**src/rtl/serial_subtractor.sv**
```systemverilog
`default_nettype none
// ============================================================================
// Module      : serial_subtractor
// Description : Bit-serial two's-complement subtractor, diff = a - b - bin,
//               one bit per clock, LSB first, with start/busy/done handshake.
// Revision    : 1.0 - initial release
// ============================================================================
module serial_subtractor #(
    parameter int WIDTH = 4
) (
    input  logic             clk,
    input  logic             rst,
    input  logic             start_i,
    input  logic [WIDTH-1:0] a_i,
    input  logic [WIDTH-1:0] b_i,
    input  logic             bin_i,
    output logic             busy_o,
    output logic             done_o,
    output logic [WIDTH-1:0] diff_o,
    output logic             bout_o,
    output logic             ovf_o
);

    localparam int                CW     = $clog2(WIDTH) + 1;
    localparam logic [CW-1:0]     C_LAST = CW'(WIDTH - 1);

    typedef enum logic [1:0] {
        IDLE  = 2'd0,
        SHIFT = 2'd1,
        DONE  = 2'd2
    } state_t;

    state_t             state_q;
    logic [WIDTH-1:0]   a_sh_q;
    logic [WIDTH-1:0]   b_sh_q;
    logic [WIDTH-1:0]   res_q;
    logic               brw_q;
    logic [CW-1:0]      cnt_q;
    logic [WIDTH-1:0]   diff_q;
    logic               bout_q;
    logic               ovf_q;
    logic               done_q;

    logic               w_d;
    logic               w_brw_d;
    logic [WIDTH-1:0]   w_res_d;

    // Single full-subtractor cell operating on the current LSBs.
    always_comb begin
        w_d     = a_sh_q[0] ^ b_sh_q[0] ^ brw_q;
        w_brw_d = (~a_sh_q[0] & b_sh_q[0]) | (~(a_sh_q[0] ^ b_sh_q[0]) & brw_q);
        w_res_d = {w_d, res_q[WIDTH-1:1]};
    end

    always_ff @(posedge clk) begin
        if (rst) begin
            state_q <= IDLE;
            a_sh_q  <= '0;
            b_sh_q  <= '0;
            res_q   <= '0;
            brw_q   <= 1'b0;
            cnt_q   <= '0;
            diff_q  <= '0;
            bout_q  <= 1'b0;
            ovf_q   <= 1'b0;
            done_q  <= 1'b0;
        end else begin
            case (state_q)
                IDLE: begin
                    done_q <= 1'b0;
                    if (start_i) begin
                        a_sh_q  <= a_i;
                        b_sh_q  <= b_i;
                        brw_q   <= bin_i;
                        res_q   <= '0;
                        cnt_q   <= '0;
                        state_q <= SHIFT;
                    end
                end
                SHIFT: begin
                    a_sh_q <= a_sh_q >> 1;
                    b_sh_q <= b_sh_q >> 1;
                    res_q  <= w_res_d;
                    brw_q  <= w_brw_d;
                    cnt_q  <= cnt_q + 1'b1;
                    if (cnt_q == C_LAST) begin
                        // brw_q here is the borrow entering the MSB.
                        diff_q  <= w_res_d;
                        bout_q  <= w_brw_d;
                        ovf_q   <= w_brw_d ^ brw_q;
                        done_q  <= 1'b1;
                        state_q <= DONE;
                    end
                end
                DONE: begin
                    done_q  <= 1'b0;
                    state_q <= IDLE;
                end
                default: begin
                    done_q  <= 1'b0;
                    state_q <= IDLE;
                end
            endcase
        end
    end

    assign busy_o = (state_q != IDLE);
    assign done_o = done_q;
    assign diff_o = diff_q;
    assign bout_o = bout_q;
    assign ovf_o  = ovf_q;

endmodule
`default_nettype wire

```
**config.mk**
```make
export PLATFORM = asap7
export DESIGN_NAME = serial_subtractor
export DESIGN_NICKNAME = d
export VERILOG_FILES = /design/src/rtl/serial_subtractor.sv
export SDC_FILE = /design/constraint.sdc
export NUM_CORES = 1
export LEC_CHECK = 0
export BUFFER_PORTS_ARGS = -buffer_cell BUFx4_ASAP7_75t_R
export CAP_MARGIN = 15
export CORE_UTILIZATION = 28
export CORNER = WC
export CTS_BUF_LIST = BUFx16f_ASAP7_75t_R
export DETAILED_ROUTE_END_ITERATION = 10
export PLACE_DENSITY = 0.54
export SLEW_MARGIN = 5
export SYNTH_ARGS = -nofsm -noshare
export SYNTH_HDL_FRONTEND = slang
export SYNTH_SLANG_ARGS = --single-unit
```
**constraint.sdc**
```tcl
# times in ps, capacitances in fF
create_clock -name clk -period 470 [get_ports clk]
set_input_delay 47 -clock clk [delete_from_list [all_inputs] [get_ports clk]]
set_output_delay 47 -clock clk [all_outputs]
set_load 2 [all_outputs]
```
==> run summary, run 1 <==
DRT antenna net count: 0
RSZ-0062 raised after global routing: no
Slowest stage cell on the critical path: DFFHQNx1
FMAX: 2710 MHz
Net Count, Synth: 142
Vias per Instance: 5.38
Reg clk slew, reported paths: 17 ps
# clock sinks: 24
Die Y: 9.85 microns
Final hold vios: 0
Peak supply drop: 2.34 mV
Ant. Diodes: 0
FP Rows: 28
Vias: 1038
Req. time, crit path: 502 ps
Synth cell types: 23
Syn Std Cell Area: 17.2 sq um
Psw: 0.0000265 W
Static Leak: 252 nW
Fin Setup TNS: 0 ps
CP cell instances: INVx2 -> OAI21x1 -> AO32x1 -> AND2x2
Sum of buffers and inverters on the critical path: 1
PortBufs: 19
Total CTS buffers: 3
Ports: 20
Outcome: complete, no violations
DRC errors left: 0
Synth Instances: 129
Worst Tran Pin Value: 173 ps
Top cell type by total area after synthesis: DFFHQNx1
Worst R2R Path Depth: 4
Layout Nets: 151
Syn-to-layout area delta: 16.5%
Ys Warns: 1
Critical path depth in cells: 4
Most frequent cells in the layout: 24 x DFFHQNx1, 19 x INVx1, 19 x BUFx4
Worst EP arrival: 401 ps
Power Density: 6000 nW/um^2
Post-Place Cells: 189
Full die area: 96.9 sq um
Internal power: 0.0000938 W
Headroom to the max-slew limit: 0.459
Total GRT Usage: 0.0367
Critical path capture point type: flop
DR WL/cell: 1.47 microns
CP Launch Type: flop
Worst Hold Depth: 2
Worst hold path class: in2reg
Clock Skews: 2.28 ps
Post-Route WL: 283 microns
Yosys reg bits: 24
CP peak stage delay: 104 ps
Initial Utilization: 0.293
Post-CTS Hold Buffers: 0
Clk Latency, worst-skew pair: 51 ps
Die W: 9.85 microns
CTS root buffer: BUFx16f
1st-iter DRT viols: 16
Final setup fails: 0
Seq/Total Area, Yosys: 0.406
CTS tree: done
Syn avg cell area: 0.134 sq um
Logic pwr share: 0.123
Bufs on Longest Clock Path: 2
Final slew viol count: 0
Grt ovf: 0
Post-CTS setup buffer count: 0
Global-route wire length before repair: 457 microns
DR pass1 iterations: 3
Crit path max-delay family: compound AO/OA/AOI/OAI gates
Seq pwr share: 0.438
Layout cell share with drive strength beyond 1: 0.380
Vias in the first global route: 984
Post-DP Area: 19.0 sq um
Post-synth top area share: 0.406
Largest net degree at the start of global routing: 18
Non-filler cells, final: 193
Final instance area: 20.1 sq um
Clk pwr share: 0.440
Most common cell after layout, fill and taps aside: DFFHQNx1
Placer congestion estimate: 0.477
Post-CTS Resized: 0
Final worst path period share: 0.785
Largest cells by area after synthesis: DFFHQNx1 41%, BUFx6f 7.6%, NAND2x1 6.6%
Net Sw Frac: 0.220
Worst-path fanout max: 15
Minimum clock period: 369 ps
Depth of the CTS H-tree: 1
Max-cap check violation count: 0
Design Power: 0.000121 W
Crit path kind: reg2reg
Core ar.: 58.8 sq um
DPL Wire Length: 215 microns
==> Yosys cell counts (all sizes together) <==
cell and number:
OR3 2, AND3 7, BUF 16, AND2 6, AO22 2, FA 1
NOR2 2, OA21 7, DFFHQN 24, AO32 3, OR2 2, OR5 1
NAND2 13, XOR2 2, OA211 9, AO21 3, AOI21 2, INV 21
OAI21 1, AOI221 5
==> worst reg2reg max path, stage delays in order (launching register included) <==
cell and delay, ps:
DFFHQNx1 104, INVx2 48, OAI21x1 97, AO32x1 69
AND2x2 31
==> stage by stage <==
stage               setup WS (ps)  utilization  hold WS [ps]
finish                        101        0.342          30.9
detailed placement           97.8        0.324          88.0
CTS                           100        0.342          31.6
floorplan                     125            -          67.3
global placement              103        0.324          87.1
global route                 84.5        0.342          32.0
==> final timing paths <==
kind / from / endpoint / slack (ps)
hold reg to reg: b_sh_q[1] / b_sh_q[1] / 90
hold / removal: rst / cnt_q[2] / 31
setup / recovery: state_q[0] / res_q[3] / 101
setup reg to reg: state_q[0] / res_q[3] / 101
==> logic make-up (layout without fill, tap and decap cells) <==
group / count (synthesis) / after routing / share of synthesized area
simple gates: 33 / 33 / 0.169
xor+xnor: 2 / 2 / 0.0186
flops: 24 / 24 / 0.406
compound gates: 32 / 32 / 0.233
fa+ha+maj: 1 / 1 / 0.0118
buf+inv: 37 / 45 / 0.162
==> layer usage <==
| layer | routed length [microns] | share of wire | track usage | vias to the layer above |
|---|---|---|---|---|
| M2 | 119 | 0.42 | 0.0777 | 556 |
| M3 | 134 | 0.47 | 0.0692 | 37 |
| M1 | - | - | - | 434 |
| M5 | 10 | 0.035 | 0.0121 | 0 |
| M4 | 19 | 0.067 | 0.0204 | 11 |
| M7 | 0 | 0 | 0 | - |
| M6 | 0 | 0 | 0 | 0 |
==> cell type report <==
type	count	area (sq um)
inverter	21	0.948
multi-input combinational	68	7.45
clock buffer	3	0.962
clock inverter	1	0.0729
tap	56	1.63
sequential	24	7.00
timing repair buffer	20	2.01
fill	280	38.7
==> power by group through the flow <==
stage               combinational (W)  sequential (W)   clock, W
global placement            0.0000147       0.0000540          0
finish                      0.0000148       0.0000528  0.0000530
floorplan                   0.0000129       0.0000538          0
global route                0.0000156       0.0000529  0.0000549
detailed placement          0.0000149       0.0000540          0
CTS                         0.0000150       0.0000528  0.0000534
==> sequential cells by signal, summed over array words and instances, names as in the netlist, 2 cells and up <==
register / count
a_sh_q: 4
b_sh_q: 4
diff_o: 4
cnt_q: 3
res_q: 3
state_q: 2
Power figures use the tool's default switching activity.
==> run 2, diff against run 1 <==
- clock period: 470 -> 380 ps (I/O delays scaled with it)
==> run 2 against run 1 <==
Cell count increased by 2.1%; total power rose by 23%; die area unchanged; first-iteration DRC count increased by 56%; clock skew is 0.38 ps lower; via count shrank 0.48%; design area rose by 1.5%; combinational power increased by 30%; sequential power increased by 23%; highest routed layer unchanged.
==> run summary, run 2 (same netlist as run 1, synthesis figures left out) <==
Ant. Diodes: 0 (unchanged)
RSZ-0062 raised after global routing: no
Total GRT Usage: 0.0359 (-0.000740)
Area taken by multi-input logic gates: 7.45 sq um (unchanged)
Post-CTS setup buffer count: 0 (unchanged)
Worst hold path class: in2reg
FMAX: 2920 MHz (+7.7%)
DRC errors left: 0 (unchanged)
Depth of the CTS H-tree: 1 (unchanged)
PortBufs: 19 (unchanged)
Headroom to the max-slew limit: 0.460 (+0.00130)
Post-CTS Hold Buffers: 0 (unchanged)
Filler Cell Count: 288 (+2.9%)
1st-iter DRT viols: 25 (+9)
Ports: 20 (unchanged)
Final hold vios: 0 (unchanged)
Bufs on Longest Clock Path: 2 (unchanged)
Post-Route WL: 263 microns (-7.1%)
Largest net degree at the start of global routing: 18 (unchanged)
Syn-to-layout area delta: 18.2%
Crit path kind: reg2reg
Post-CTS Resized: 0 (unchanged)
Psw: 0.0000318 W (+20%)
Vias in the first global route: 1018 (+3.5%)
Most frequent cells in the layout: 24 x DFFHQNx1, 19 x INVx1, 19 x BUFx4
Logic pwr share: 0.130 (+0.007)
Static Leak: 257 nW (+1.9%)
Die W: 9.85 microns (unchanged)
Post-layout util: 0.346 (+0.00496)
# clock sinks: 24 (unchanged)
Most common cell after layout, fill and taps aside: DFFHQNx1
Layout cell share with drive strength beyond 1: 0.397 (+0.0176)
Total CTS buffers: 3 (unchanged)
Critical path capture point type: flop
Internal power: 0.000116 W (+24%)
CP Launch Type: flop
Final slew viol count: 0 (unchanged)
Final worst path period share: 0.901 (+0.116)
DRT antenna net count: 0 (unchanged)
Peak supply drop: 2.33 mV (-0.48%)
Register area: 7.00 sq um (unchanged)
Net Sw Frac: 0.214 (-0.00543)
Seq pwr share: 0.438 (about the same)
Clk Latency, worst-skew pair: 51 ps (about the same)
Vias: 1033 (-0.48%)
Worst Tran Pin Value: 173 ps (-0.416 ps)
Global-route wire length before repair: 444 microns (-2.8%)
DPL Wire Length: 206 microns (-4.5%)
DR WL/cell: 1.34 microns (-9.0%)
Outcome: complete, no violations
Req. time, crit path: 423 ps (-79 ps)
Full die area: 96.9 sq um (unchanged)
Grt ovf: 0 (unchanged)
Max-cap check violation count: 0 (unchanged)
Clk pwr share: 0.432 (-0.008)
Worst-path fanout max: 11 (-4)
CTS tree: done
Vias per Instance: 5.24 (-2.5%)
FP Rows: 28 (unchanged)
Fin Setup TNS: 0 ps (unchanged)
CTS root buffer: BUFx16f
Power Density: 7280 nW/um^2 (+21%)
Minimum clock period: 342 ps (-26.5 ps)
Reg clk slew, reported paths: 15 ps (about the same)
Initial Utilization: 0.293 (unchanged)
DR pass1 iterations: 2 (-1)
Final setup fails: 0 (unchanged)
Placer congestion estimate: 0.479 (+0.38%)
Die Y: 9.85 microns (unchanged)
Clock Skews: 1.91 ps (-0.375 ps)
Core ar.: 58.8 sq um (unchanged)
Worst EP arrival: 385 ps (-16 ps)
Layout Nets: 155 (+2.6%)
==> run 2: per-layer routing <==
layer,wire (microns),GRT usage,up-vias
M7,0,0,-
M6,0,0,0
M5,11,0.0147,0
M4,16,0.0179,11
M3,119,0.0663,36
M2,116,0.0773,544
M1,-,-,442
==> run 2: per-stage QoR <==
step	power [W]	worst slack [ps]	std cells	cell area, sq um	hold WS (ps)
2_1_floorplan	0.0000825	35.3	129	17.2	58.3
3_3_place_gp	0.0000856	33.6	193	19.3	76.9
3_5_place_dp	0.0000858	35.4	193	19.3	76.7
4_1_cts	0.000149	35.0	197	20.4	20.7
5_1_grt	0.000152	21.2	197	20.4	23.1
6_report	0.000148	37.7	197	20.4	21.1
==> run 2: path summary, 6_finish.rpt <==
| kind | start | end | slack (ps) | cells after the start |
|---|---|---|---|---|
| hold / removal | rst | cnt_q[2] | 21 | 2 |
| setup / recovery | cnt_q[2] | diff_o[3] | 38 | 4 |
| hold reg to reg | a_sh_q[1] | a_sh_q[1] | 89 | 1 |
| setup reg to reg | cnt_q[2] | diff_o[3] | 38 | 4 |
==> run 2: power by group through the flow <==
stage / clock network (W) / registers, W / logic (W)
6_report: 0.0000641 / 0.0000649 / 0.0000193
5_1_grt: 0.0000666 / 0.0000651 / 0.0000203
4_1_cts: 0.0000651 / 0.0000649 / 0.0000195
3_5_place_dp: 0 / 0.0000664 / 0.0000194
3_3_place_gp: 0 / 0.0000664 / 0.0000193
2_1_floorplan: 0 / 0.0000666 / 0.0000159
==> run 2: layout make-up <==
cell class / instances / share of cell area
clock buffer: 3 / 0.0472
clock inverter: 1 / 0.00286
inverter: 21 / 0.0465
multi-input combinational: 68 / 0.366
sequential: 24 / 0.344
tap: 56 / 0.0802
timing repair buffer: 24 / 0.114
==> run 2: critical path, stage by stage (launching register included) <==
cell      delay, ps
DFFHQNx1         94
INVx1            20
OR5x1           112
OR2x2            56
OA211x2          53
==> run 3, diff against run 2 <==
- CELL_PAD_IN_SITES_DETAIL_PLACEMENT: default -> 0
- CELL_PAD_IN_SITES_GLOBAL_PLACEMENT: default -> 1
- PLACE_DENSITY: 0.54 -> 0.62
- clock period: 380 -> 360 ps (I/O delays scaled with it)
==> run 3 against run 2 <==
Critical path depth stayed put; hold slack better by 0.51 ps; register-to-register slack worse by 8 ps; sequential share of layout area is 0.86 points lower; design area is 2.6% higher; die area stayed put; routed wire length is 3.8% higher; sequential power is 5.5% higher; largest cell class unchanged; largest power group unchanged.
==> run summary, run 3 (same netlist as run 1, synthesis figures left out) <==
Outcome: complete, no violations
M3 Use GR: 0.0669 (+0.000641)
Post-CTS Resized: 0 (unchanged)
Most common cell after layout, fill and taps aside: DFFHQNx1
Post-DP Area: 19.7 sq um (+1.6%)
Sum of buffers and inverters on the critical path: 1 (unchanged)
Peak supply drop: 2.09 mV (-10%)
Critical path capture point type: flop
CTS tree: done
Global-route wire length before repair: 461 microns (+3.8%)
Final hold vios: 0 (unchanged)
Largest net degree at the start of global routing: 18 (unchanged)
GR Layer Usage M2: 0.0809 (+0.00360)
Placer congestion estimate: 0.484 (+1.1%)
Total CTS buffers: 3 (unchanged)
Worst Hold Depth: 2 (unchanged)
Worst-path fanout max: 6 (-5)
DR pass1 iterations: 2 (unchanged)
Final setup fails: 0 (unchanged)
Headroom to the max-slew limit: 0.511 (+0.0505)
CTS root buffer: BUFx16f
PortBufs: 19 (unchanged)
Core ar.: 58.8 sq um (unchanged)
Ant. Diodes: 0 (unchanged)
Final slew viol count: 0 (unchanged)
DPL Wire Length: 210 microns (+2.0%)
Clk Latency, worst-skew pair: 51 ps (about the same)
Max-cap check violation count: 0 (unchanged)
Clock Skews: 2.07 ps (+0.158 ps)
Final instance area: 20.9 sq um (+2.6%)
Busiest grt layer: M2
Crit path max-delay family: simple AND/OR/NAND/NOR gates
Syn-to-layout area delta: 21.2%
Bufs on Longest Clock Path: 2 (unchanged)
Worst R2R Path Depth: 4 (unchanged)
Psw: 0.0000345 W (+8.7%)
Vias in the first global route: 1058 (+3.9%)
RSZ-0062 raised after global routing: no
Req. time, crit path: 391 ps (-32 ps)
Seq pwr share: 0.433 (-0.005)
FP Rows: 28 (unchanged)
Grt ovf: 0 (unchanged)
Layout Nets: 161 (+3.9%)
Crit path kind: reg2reg
CP peak stage delay: 106 ps (-6 ps)
Internal power: 0.000124 W (+6.3%)
DRT antenna net count: 0 (unchanged)
# clock sinks: 24 (unchanged)
Minimum clock period: 330 ps (-12.2 ps)
CP cell instances: OR5x1 -> BUFx3 -> NAND2x1 -> OA211x2
Die W: 9.85 microns (unchanged)
Logic pwr share: 0.135 (+0.005)
Most frequent cells in the layout: 24 x DFFHQNx1, 19 x INVx1, 19 x BUFx4
Die Y: 9.85 microns (unchanged)
Critical path depth in cells: 4 (unchanged)
Initial Utilization: 0.293 (unchanged)
Static Leak: 268 nW (+4.3%)
Final worst path period share: 0.917 (+0.0163)
1st-iter DRT viols: 46 (+84%)
Slowest stage cell on the critical path: OR5x1
FMAX: 3030 MHz (+3.7%)
Post-Route WL: 273 microns (+3.8%)
Power Density: 7580 nW/um^2 (+4.1%)
Depth of the CTS H-tree: 1 (unchanged)
Worst hold path class: in2reg
Net Sw Frac: 0.218 (+0.00392)
Worst EP arrival: 361 ps (-24 ps)
Full die area: 96.9 sq um (unchanged)
Vias: 1049 (+1.5%)
Clk pwr share: 0.432 (about the same)
Worst Tran Pin Value: 157 ps (-16.2 ps)
Layout cell share with drive strength beyond 1: 0.422 (+0.0246)
Ports: 20 (unchanged)
Fin Setup TNS: 0 ps (unchanged)
CP Launch Type: flop
Vias per Instance: 5.17 (-1.5%)
Total GRT Usage: 0.0362 (+0.000241)
DR WL/cell: 1.34 microns (+0.73%)
GR Layer Usage M4: 0.0212 (+0.00333)
Reg clk slew, reported paths: 16 ps (about the same)
DRC errors left: 0 (unchanged)
## run 3: power groups by stage
| stage | sequential, W | clock [W] | combinational [W] |
|---|---|---|---|
| 2_1_floorplan | 0.0000702 | 0 | 0.0000168 |
| 6_report | 0.0000685 | 0.0000684 | 0.0000214 |
| 3_3_place_gp | 0.0000701 | 0 | 0.0000207 |
| 3_5_place_dp | 0.0000701 | 0 | 0.0000208 |
| 5_1_grt | 0.0000686 | 0.0000710 | 0.0000227 |
| 4_1_cts | 0.0000685 | 0.0000688 | 0.0000209 |
## run 3: final timing paths
kind         startpoint        end  slack (ps)
max          state_q[0]  diff_o[0]          30
min                 rst   cnt_q[2]          22
max reg2reg  state_q[0]  diff_o[0]          30
min reg2reg   b_sh_q[0]  b_sh_q[0]          90
## run 3: what timing repair did
item,CTS,global route
setup buffers,0,2
endpoints found under the setup margin,0,3
hold buffers,0,0
## run 3: layout make-up
cell class | count | area [sq um]
flip-flops and latches | 24 | 7.00
multi-input cells | 68 | 7.45
inverters | 21 | 0.948
well taps | 56 | 1.63
clock inverters | 1 | 0.0583
repair buffers | 30 | 2.84
fillers | 301 | 37.9
clock buffers | 3 | 0.962
## run 3: stage by stage
step	hold slack, ps	utilization	setup WS [ps]	total power [W]	instances
floorplan	56.3	-	15.3	0.0000871	129
global placement	74.1	0.334	13.0	0.0000907	197
detailed placement	76.3	0.334	7.19	0.0000909	197
CTS	20.7	0.352	12.1	0.000158	201
global route	22.3	0.355	18.6	0.000162	203
finish	21.7	0.355	29.8	0.000158	203
## run 3: routing by layer
layer	wire length, microns	vias up
M6	0	0
M5	6	0
M1	-	454
M7	0	-
M2	125	564
M4	21	5
M3	121	26
